==> config.mk <==
export PLATFORM = ihp-sg13g2
export DESIGN_NAME = arm_multicycle_ctrl
export DESIGN_NICKNAME = d
export VERILOG_FILES = /design/src/rtl/arm_multicycle_ctrl.sv
export SDC_FILE = /design/constraint.sdc
export NUM_CORES = 1
export LEC_CHECK = 0
export BUFFER_PORTS_ARGS = -buffer_cell sg13g2_buf_2
export CORE_AREA = 18 18 96 99
export DETAILED_ROUTE_END_ITERATION = 8
export DIE_AREA = 0 0 114 117
export GPL_ROUTABILITY_DRIVEN = 0
export PLACE_DENSITY_LB_ADDON = 0.08
export RECOVER_POWER = 50
export SLEW_MARGIN = 20
export SYNTH_ARGS = -nofsm -noshare
export SYNTH_HDL_FRONTEND = slang
export SYNTH_SLANG_ARGS = --single-unit
export TNS_END_PERCENT = 10
==> constraint.sdc <==
create_clock -name clk -period 1.8 [get_ports clk]
set_input_delay 0.27 -clock clk [delete_from_list [all_inputs] [get_ports clk]]
set_output_delay 0.27 -clock clk [all_outputs]
set_load 0.03 [all_outputs]
==> src/rtl/arm_multicycle_ctrl.sv <==
// Multicycle ARM control unit: main FSM, registered NZCV flags, condition check and ALU decode.
// Defining CTRL_PERF_CNT_EN adds RetiredCount/SkippedCount instruction counters.
module arm_multicycle_ctrl #(
   parameter int unsigned MEM_LAT   = 1,
   parameter logic [3:0]  FLAGS_RST = 4'b0000
) (
   input  logic        clk,
   input  logic        reset,
   input  logic [3:0]  Cond,
   input  logic [1:0]  Op,
   input  logic [5:0]  Funct,
   input  logic [3:0]  Rd,
   input  logic [3:0]  ALUFlags,
   output logic        PCWrite,
   output logic        AdrSrc,
   output logic        MemWrite,
   output logic        IRWrite,
   output logic [1:0]  ResultSrc,
   output logic        ALUSrcA,
   output logic [1:0]  ALUSrcB,
   output logic [1:0]  ImmSrc,
   output logic [1:0]  RegSrc,
   output logic        RegWrite,
   output logic        LinkWrite,
   output logic [2:0]  ALUControl,
   output logic [3:0]  Flags,
`ifdef CTRL_PERF_CNT_EN
   output logic [31:0] RetiredCount,
   output logic [31:0] SkippedCount,
`endif
   output logic        Undef
);

   typedef enum logic [3:0] {
      S_FETCH, S_DECODE, S_MEMADR, S_MEMRD, S_MEMWB,
      S_MEMWR, S_EXECR, S_EXECI, S_ALUWB, S_BRANCH
   } state_t;

   localparam logic [3:0] CNT_LAST = 4'(MEM_LAT - 1);

   state_t     state_q, state_d;
   logic [3:0] cnt_q;
   logic [3:0] flags_q;
   logic       condex_q;
   logic       cond_ex, mem_done, rd_pc;
   logic       f_n, f_z, f_c, f_v;
   logic [2:0] dp_aluc;
   logic       dp_arith, dp_s, dp_wb, dp_undef;

   assign mem_done = (cnt_q == CNT_LAST);
   assign rd_pc    = (Rd == 4'hF);
   assign Flags    = flags_q;
   assign {f_n, f_z, f_c, f_v} = flags_q;

   always_comb begin
      cond_ex = 1'b0;
      unique case (Cond)
         4'b0000: cond_ex = f_z;
         4'b0001: cond_ex = !f_z;
         4'b0010: cond_ex = f_c;
         4'b0011: cond_ex = !f_c;
         4'b0100: cond_ex = f_n;
         4'b0101: cond_ex = !f_n;
         4'b0110: cond_ex = f_v;
         4'b0111: cond_ex = !f_v;
         4'b1000: cond_ex = f_c && !f_z;
         4'b1001: cond_ex = !f_c || f_z;
         4'b1010: cond_ex = (f_n == f_v);
         4'b1011: cond_ex = (f_n != f_v);
         4'b1100: cond_ex = !f_z && (f_n == f_v);
         4'b1101: cond_ex = f_z || (f_n != f_v);
         4'b1110: cond_ex = 1'b1;
         4'b1111: cond_ex = 1'b0;
      endcase
   end

   // CMP behaves as a flag-setting SUB that never writes back.
   always_comb begin
      dp_aluc  = 3'b000;
      dp_arith = 1'b0;
      dp_wb    = 1'b1;
      dp_undef = 1'b0;
      unique case (Funct[4:1])
         4'b0100: begin dp_aluc = 3'b000; dp_arith = 1'b1; end
         4'b0010: begin dp_aluc = 3'b001; dp_arith = 1'b1; end
         4'b0000: dp_aluc = 3'b010;
         4'b1100: dp_aluc = 3'b011;
         4'b1101: dp_aluc = 3'b100;
         4'b1010: begin dp_aluc = 3'b001; dp_arith = 1'b1; dp_wb = 1'b0; end
         default: begin dp_undef = 1'b1; dp_wb = 1'b0; end
      endcase
      dp_s = Funct[0] || (Funct[4:1] == 4'b1010);
   end

   always_comb begin
      state_d = state_q;
      unique case (state_q)
         S_FETCH:  if (mem_done) state_d = S_DECODE;
         S_DECODE: begin
            if (!cond_ex) state_d = S_FETCH;
            else begin
               unique case (Op)
                  2'b00:   state_d = Funct[5] ? S_EXECI : S_EXECR;
                  2'b01:   state_d = S_MEMADR;
                  2'b10:   state_d = S_BRANCH;
                  default: state_d = S_FETCH;
               endcase
            end
         end
         S_MEMADR: state_d = Funct[0] ? S_MEMRD : S_MEMWR;
         S_MEMRD:  if (mem_done) state_d = S_MEMWB;
         S_MEMWR:  if (mem_done) state_d = S_FETCH;
         S_EXECR, S_EXECI: state_d = dp_wb ? S_ALUWB : S_FETCH;
         default:  state_d = S_FETCH;
      endcase
   end

   always_ff @(posedge clk) begin
      if (reset) begin
         state_q  <= S_FETCH;
         cnt_q    <= 4'd0;
         flags_q  <= FLAGS_RST;
         condex_q <= 1'b0;
`ifdef CTRL_PERF_CNT_EN
         RetiredCount <= 32'd0;
         SkippedCount <= 32'd0;
`endif
      end else begin
         state_q <= state_d;
         // Non-dwell states change every cycle, so cnt only climbs in FETCH/MEMRD/MEMWR.
         cnt_q   <= (state_d != state_q) ? 4'd0 : cnt_q + 4'd1;
         if (state_q == S_DECODE) condex_q <= cond_ex;
         if ((state_q == S_EXECR || state_q == S_EXECI) && condex_q && !dp_undef && dp_s) begin
            flags_q[3:2] <= ALUFlags[3:2];
            if (dp_arith) flags_q[1:0] <= ALUFlags[1:0];
         end
`ifdef CTRL_PERF_CNT_EN
         if (state_d == S_FETCH && state_q != S_FETCH && state_q != S_DECODE)
            RetiredCount <= RetiredCount + 32'd1;
         if (state_q == S_DECODE && !cond_ex)
            SkippedCount <= SkippedCount + 32'd1;
`endif
      end
   end

   always_comb begin
      PCWrite    = 1'b0;
      AdrSrc     = 1'b0;
      MemWrite   = 1'b0;
      IRWrite    = 1'b0;
      ResultSrc  = 2'b00;
      ALUSrcA    = 1'b0;
      ALUSrcB    = 2'b00;
      ImmSrc     = 2'b00;
      RegSrc     = 2'b00;
      RegWrite   = 1'b0;
      LinkWrite  = 1'b0;
      ALUControl = 3'b000;
      Undef      = 1'b0;
      if (!reset) begin
         RegSrc = {Op == 2'b01, Op == 2'b10};
         unique case (state_q)
            S_FETCH: begin
               ALUSrcA = 1'b1; ALUSrcB = 2'b10; ResultSrc = 2'b10;
               IRWrite = mem_done; PCWrite = mem_done;
            end
            S_DECODE: begin
               ALUSrcA = 1'b1; ALUSrcB = 2'b10; ResultSrc = 2'b10;
               Undef   = cond_ex && (Op == 2'b11);
            end
            S_MEMADR: begin ALUSrcB = 2'b01; ImmSrc = 2'b01; end
            S_MEMRD:  AdrSrc = 1'b1;
            S_MEMWR:  begin AdrSrc = 1'b1; MemWrite = 1'b1; end
            S_MEMWB, S_ALUWB: begin
               ResultSrc = (state_q == S_MEMWB) ? 2'b01 : 2'b00;
               PCWrite   = rd_pc;
               RegWrite  = !rd_pc;
            end
            S_EXECR:  begin ALUControl = dp_aluc; Undef = dp_undef; end
            S_EXECI:  begin ALUSrcB = 2'b01; ALUControl = dp_aluc; Undef = dp_undef; end
            S_BRANCH: begin
               ALUSrcB = 2'b01; ImmSrc = 2'b10; ResultSrc = 2'b10;
               PCWrite = 1'b1;  LinkWrite = Funct[4];
            end
            default: ;
         endcase
      end
   end

endmodule
==> results.md, run 1 <==
- Result of the run: finished, final reports clean
- Total placed instance area: 0.002791 mm²
- Endpoint kind of the worst setup timing path: output pin
- Post-route minimum period: 1602 ps
- Kind of start point of the critical path: input pin
- Power density relative to cell area: 329.2 mW/mm²
- Std-Cell Rows: 21
- Mux share of post-synthesis cell area: 5.500%
- Relative slew margins: 90.43%
- Hold bufs inserted after CTS: 0
- Wire length of the first global-routing pass: 8107 µm
- Final slew viol count: 0
- Number of levels the H-tree was split into: 1
- Most prevalent standard cell on the critical path: buf_2
- Initial core utilization: 37.95%
- WP buf/inv: 3
- Start of the worst register-to-register path: cnt_q[0]
- Die height: 117 µm
- Warnings, synthesis: 1
- Slowest cell on crit path: nor4_1
- # diodes: 0
- Setup total negative slack: 0 ps
- Count of boundary I/O pins: 45
- IO Port Bufs: 44
- RSZ-0062 raised after global routing: no
- Final standard cell count with taps included and fillers excluded: 248
- Area taken by multi-input logic gates: 0.001510 mm²
- Final #Nets: 271
- CP Cell Sequence: buf_1 -> buf_2 -> xnor2_1 -> a22oi_1 -> o21ai_1 -> nor4_1 -> a21o_1 -> nand3_1 -> a21oi_1 -> buf_2
- Number of antenna violations at the first check in global routing: 0
- CP Max Fanout: 8
- Crit-path leading delay family: compound AO/OA/AOI/OAI gates
- Maximum number of pins on one net before global-route repair: 9
- Number of cells produced by synthesis: 185
- Number of optimization iterations in the first detailed-route pass: 4
- Core area: 0.006173 mm²
- Well Taps: 0
- Antenna violation net count after detailed routing: 0
- Fmax: 624.1 MHz
- Clock buffers created by TritonCTS: 3
- Final-report hold violation count: 0
- Worst path max stage delay: 130 ps
- Leading cell types in the layout, fill and taps excluded: 33 x buf_2, 23 x nor2_1, 22 x buf_1, 17 x nand2_1, 16 x a21oi_1
- Critical setup path kind: in -> out
- Layout cell share with drive strength beyond 1: 16.94%
- Period utilization: 89.02%
- Data required time at the worst endpoint: 1530 ps
- Buffer depth of the longest clock path: 2
- Total Die Area: 0.01334 mm²
- Clk root buf: buf_4
- Register bit total from synthesis: 13
- Most common cell after layout, fill and taps aside: buf_2
- Min setup slack post-route: 197.6 ps
- Count of cells along the worst hold path: 3
- Post-route cell area: 0.002825 mm²
- Post-Route WL: 5037 µm
- Signal arrival time at the worst endpoint: 1330 ps
- Worst r2r path cells: 7
- Post-placement cell count: 242
- Total congestion overflow: 0
- Clock tree from TritonCTS: built
- Worst-skew pair later-pin latency: 170 ps
- Post-Syn Area: 0.002342 mm²
- Worst min-delay path category: in -> reg
- Number of DRC violations after detailed routing: 0
- Hold path endpoint: Flags[3]
- Worst-Margin Slew: 239.9 ps
- Combinational family with the most area after synthesis: simple AND/OR/NAND/NOR gates
- Maximum clock skew at final layout: 1.428 ps
- Sink count of the clock tree: 13
- DRC marker count from the first detailed-route iteration: 40
- Dominant register cell in the synthesized netlist: dfrbpq_1
- Number of buffers inserted to repair setup after CTS: 0
- Sequential share of the synthesized area: 27.19%
- Pins over their fanout limit: 0
- Total Routing Usage GR: 5.274%
- Worst R2R Setup Slack: 320 ps
- Sequential cell area in the final layout: 636.9 µm²
- Reported leakage power: 212.0 nW
- Share of the synthesized area in compound gates (AO/OA/AOI/OAI): 16.57%
- Vias: 1357
- Xor-xnor portion of the synthesized cell area: 4.958%
- Filler cell count in the final layout: 433
- Post-place setup slack: 154.6 ps
- Resize count post-CTS: 0
- Max cap viols: 0
- Startpoint of the tightest hold check path: ALUFlags[3]
- Post-synth cell types: 35
- Estimated wirelength of the detail-placed design: 4264 µm
- Mean post-synth cell area: 12.66 µm²
- Die W: 114 µm
- Area growth from synthesis to layout: 20.60%
- Clock-pin slew of the registers on the worst-case setup and hold paths: 50 ps
- Final setup violation count: 0
- Via count of the first global-routing pass: 1363
- Area fraction in and, or, nand and nor cells after synthesis: 37.73%
- IR Drop Worst-Case VDD: 1630 µV
- Routed wire length per instance: 20.31 µm
- Terminus of the critical flop-to-flop path: cnt_q[3]
- DR vias/cell: 5.472
Yosys cell counts, drive strengths merged (3+ instances only):
library cell | instances | area (µm²)
nor3 | 15 | 143.3
xnor2 | 5 | 72.58
nor2 | 23 | 166.9
nand3 | 5 | 45.36
buf | 8 | 105.2
a21oi | 17 | 159.7
nand3b | 3 | 38.10
o21ai | 12 | 108.9
dfrbpq | 13 | 636.9
or3 | 3 | 38.10
nand2b | 4 | 47.17
a22oi | 6 | 65.09
or2 | 5 | 45.36
mux2 | 7 | 128.8
nor2b | 8 | 72.58
nor4 | 4 | 43.55
xor2 | 3 | 43.55
nand2 | 17 | 123.4
inv | 13 | 76.20
or4 | 4 | 59.88
metrics by stage:
stage                     total power, mW  hold WS, ps  util, %
after floorplan                    0.7128        285.3        -
after global placement             0.8194        311.7    45.21
after detailed placement           0.8154        317.5    45.21
after CTS                          0.9389        259.4    46.00
after global routing               0.9896        263.8    45.77
final                              0.9300        269.2    45.77
logic make-up (layout without fill, tap and decap cells):
| family | count (synthesis) | after routing |
|---|---|---|
| mux | 7 | 7 |
| xor+xnor | 8 | 8 |
| buf+inv | 21 | 72 |
| simple gates | 96 | 96 |
| compound gates | 39 | 39 |
| other cells | 1 | 13 |
| flops | 13 | 13 |
tightest hold or removal path: stages:
cell,delay [ps]
buf_2,60
nand2_1,30
a21oi_1,50
how the worst max path moves through the flow:
stage,slack [ps],start,end,depth (start not counted)
after floorplan,320,Flags[3],Undef,7
after global placement,190,Cond[0],Undef,10
after detailed placement,150,Cond[0],Undef,10
after CTS,130,Flags[0],Undef,8
after global routing,6,Flags[3],Undef,8
final,200,Cond[0],Undef,10
layout make-up:
class                   count  share of cell area [%]
clock buffers               3                   1.541
clock inverters             1                  0.1927
inverters                  13                   2.697
multi-input cells         150                   53.44
flip-flops and latches     13                   22.54
tie cells                  13                   3.340
repair buffers             55                   16.25
state kept, by name, indices dropped and copies added, names as in the netlist:
signal    cells
cnt_q         4
Flags         4
condex_q      1
state_q       4
where the power goes:
part | switching (mW) | internal [mW]
Clock | 0.0561 | 0.0630
Combinational | 0.207 | 0.147
Sequential | 0.0246 | 0.432
per-layer routing:
metal / share of wire [%] / wire, µm / global-route usage (%)
Metal4: 0.28 / 14 / 0
Metal5: 0 / 0 / 0
Metal2: 61 / 3048 / 13.79
Metal3: 39 / 1973 / 7.863
No activity file was read; power rests on OpenSTA's default activity.
==> run 2, diff against run 1 <==
- MAX_ROUTING_LAYER: not set -> Metal4
==> run 2 against run 1 <==
Against the previous run: design area did not move; power barely moved; die area did not move; clock power barely moved; cell count did not move; combinational power barely moved; sequential share of layout area did not move; sequential power barely moved; setup slack got worse by 5.7 ps; first-iteration DRC count rose by 13%; hold slack got worse by 2.4 ps; non-clock buffer count did not move.
==> results.md, run 2 (synthesis gave the netlist of run 1 again) <==
- Wire length of the first global-routing pass: 8107 µm
- Most common cell after layout, fill and taps aside: buf_2
- Worst min-delay path category: in -> reg
- Clk root buf: buf_4
- Hold bufs inserted after CTS: 0
- Period utilization: 89.34%
- Total Die Area: 0.01334 mm²
- Slowest cell on crit path: dfrbpq_1
- DR vias/cell: 5.536
- Endpoint kind of the worst setup timing path: output pin
- Core area: 0.006173 mm²
- Number of DRC violations after detailed routing: 0
- Kind of start point of the critical path: flop
- Worst path max stage delay: 220 ps
- # diodes: 0
- Worst-Margin Slew: 239.7 ps
- Relative slew margins: 90.44%
- Estimated wirelength of the detail-placed design: 4264 µm
- Area growth from synthesis to layout: 20.60%
- Layout cell share with drive strength beyond 1: 16.94%
- Detailed-routed wire length on Metal3: 1946 µm
- Number of levels the H-tree was split into: 1
- Final-report hold violation count: 0
- Power density relative to cell area: 329.4 mW/mm²
- Std-Cell Rows: 21
- Via count of the first global-routing pass: 1374
- Most prevalent standard cell on the critical path: a21oi_1
- CP Cell Sequence: xnor2_1 -> mux2_1 -> a21oi_1 -> nand2b_1 -> a21o_1 -> nand3_1 -> a21oi_1 -> buf_2
- IR Drop Worst-Case VDD: 1647 µV
- Result of the run: finished, final reports clean
- Final setup violation count: 0
- Filler cell count in the final layout: 433
- Maximum number of pins on one net before global-route repair: 9
- Number of antenna violations at the first check in global routing: 0
- Metal4 WL: 33 µm
- Reported leakage power: 212.0 nW
- DRC marker count from the first detailed-route iteration: 45
- Data required time at the worst endpoint: 1530 ps
- Final #Nets: 271
- Total congestion overflow: 0
- WP buf/inv: 1
- Clock-pin slew of the registers on the worst-case setup and hold paths: 50 ps
- Fmax: 621.9 MHz
- Metal2 routed wirelength after detailed routing: 3051 µm
- Initial core utilization: 37.95%
- CP Max Fanout: 4
- Leading cell types in the layout, fill and taps excluded: 33 x buf_2, 23 x nor2_1, 22 x buf_1, 17 x nand2_1, 16 x a21oi_1
- Clock buffers created by TritonCTS: 3
- Setup total negative slack: 0 ps
- Vias: 1373
- Total Routing Usage GR: 7.267%
- Crit-path leading delay family: compound AO/OA/AOI/OAI gates
- Final standard cell count with taps included and fillers excluded: 248
- Count of boundary I/O pins: 45
- Critical setup path kind: reg -> out
- Die W: 114 µm
- Pins over their fanout limit: 0
- Post-placement cell count: 242
- Die height: 117 µm
- Tot Pwr: 0.9305 mW
- Max cap viols: 0
- RSZ-0062 raised after global routing: no
- Buffer depth of the longest clock path: 2
- Resize count post-CTS: 0
- Final slew viol count: 0
- Clock tree from TritonCTS: built
- Antenna violation net count after detailed routing: 0
- Maximum clock skew at final layout: 2.687 ps
- Sink count of the clock tree: 13
- Number of optimization iterations in the first detailed-route pass: 4
- Routed wire length per instance: 20.29 µm
- Worst-skew pair later-pin latency: 170 ps
- IO Port Bufs: 44
- Post-Route WL: 5031 µm
- Well Taps: 0
- Signal arrival time at the worst endpoint: 1340 ps
- Post-route minimum period: 1608 ps
-- run 2: cell counts in the layout (fill, tap and decap cells not counted) --
Identical to the previous run, type by type.
-- run 2: timing repair --
action / in CTS / in global routing
hold endpoints to repair: 0 / 0
setup buffers: 0 / 2
setup endpoints to repair: 0 / 1
-- run 2: path summary, 6_finish.rpt --
kind	startpoint	slack (ps)	to	depth (start not counted)
min	ALUFlags[2]	270	Flags[2]	3
max	Flags[3]	190	Undef	8
max reg2reg	cnt_q[0]	320	cnt_q[3]	7
min reg2reg	condex_q	320	condex_q	2
-- run 2: worst min-delay path, cell delays in order --
cell	delay (ps)
buf_2	60
nand2_1	30
a21oi_1	50
-- run 2: final cells by class --
class	count	area [µm²]	share of cell area [%]
Tie cell	13	94.35	3.340
Multi-Input combinational cell	150	1510	53.44
Clock inverter	1	5.443	0.1927
Timing Repair Buffer	55	459.0	16.25
Sequential cell	13	636.9	22.54
Inverter	13	76.20	2.697
Clock buffer	3	43.55	1.541
-- run 2: metrics by stage --
step	hold slack [ps]	util (%)	cell area (µm²)	setup slack [ps]
after global placement	311.7	45.21	2791	189.1
after global routing	263.8	45.77	2825	6.299
after detailed placement	317.5	45.21	2791	154.6
final	266.8	45.77	2825	191.9
after floorplan	285.3	-	2429	322.4
after CTS	259.4	46.00	2840	131.2
-- run 2: where the power goes --
part           internal, mW  switching, mW
Clock                0.0631         0.0576
Combinational         0.147          0.206
Sequential            0.432         0.0250
-- run 2: metal layers --
layer   global-route usage [%]  share of wire (%)
Metal5                       -                  0
Metal4                       0               0.66
Metal2                   13.79                 61
Metal3                   7.863                 39
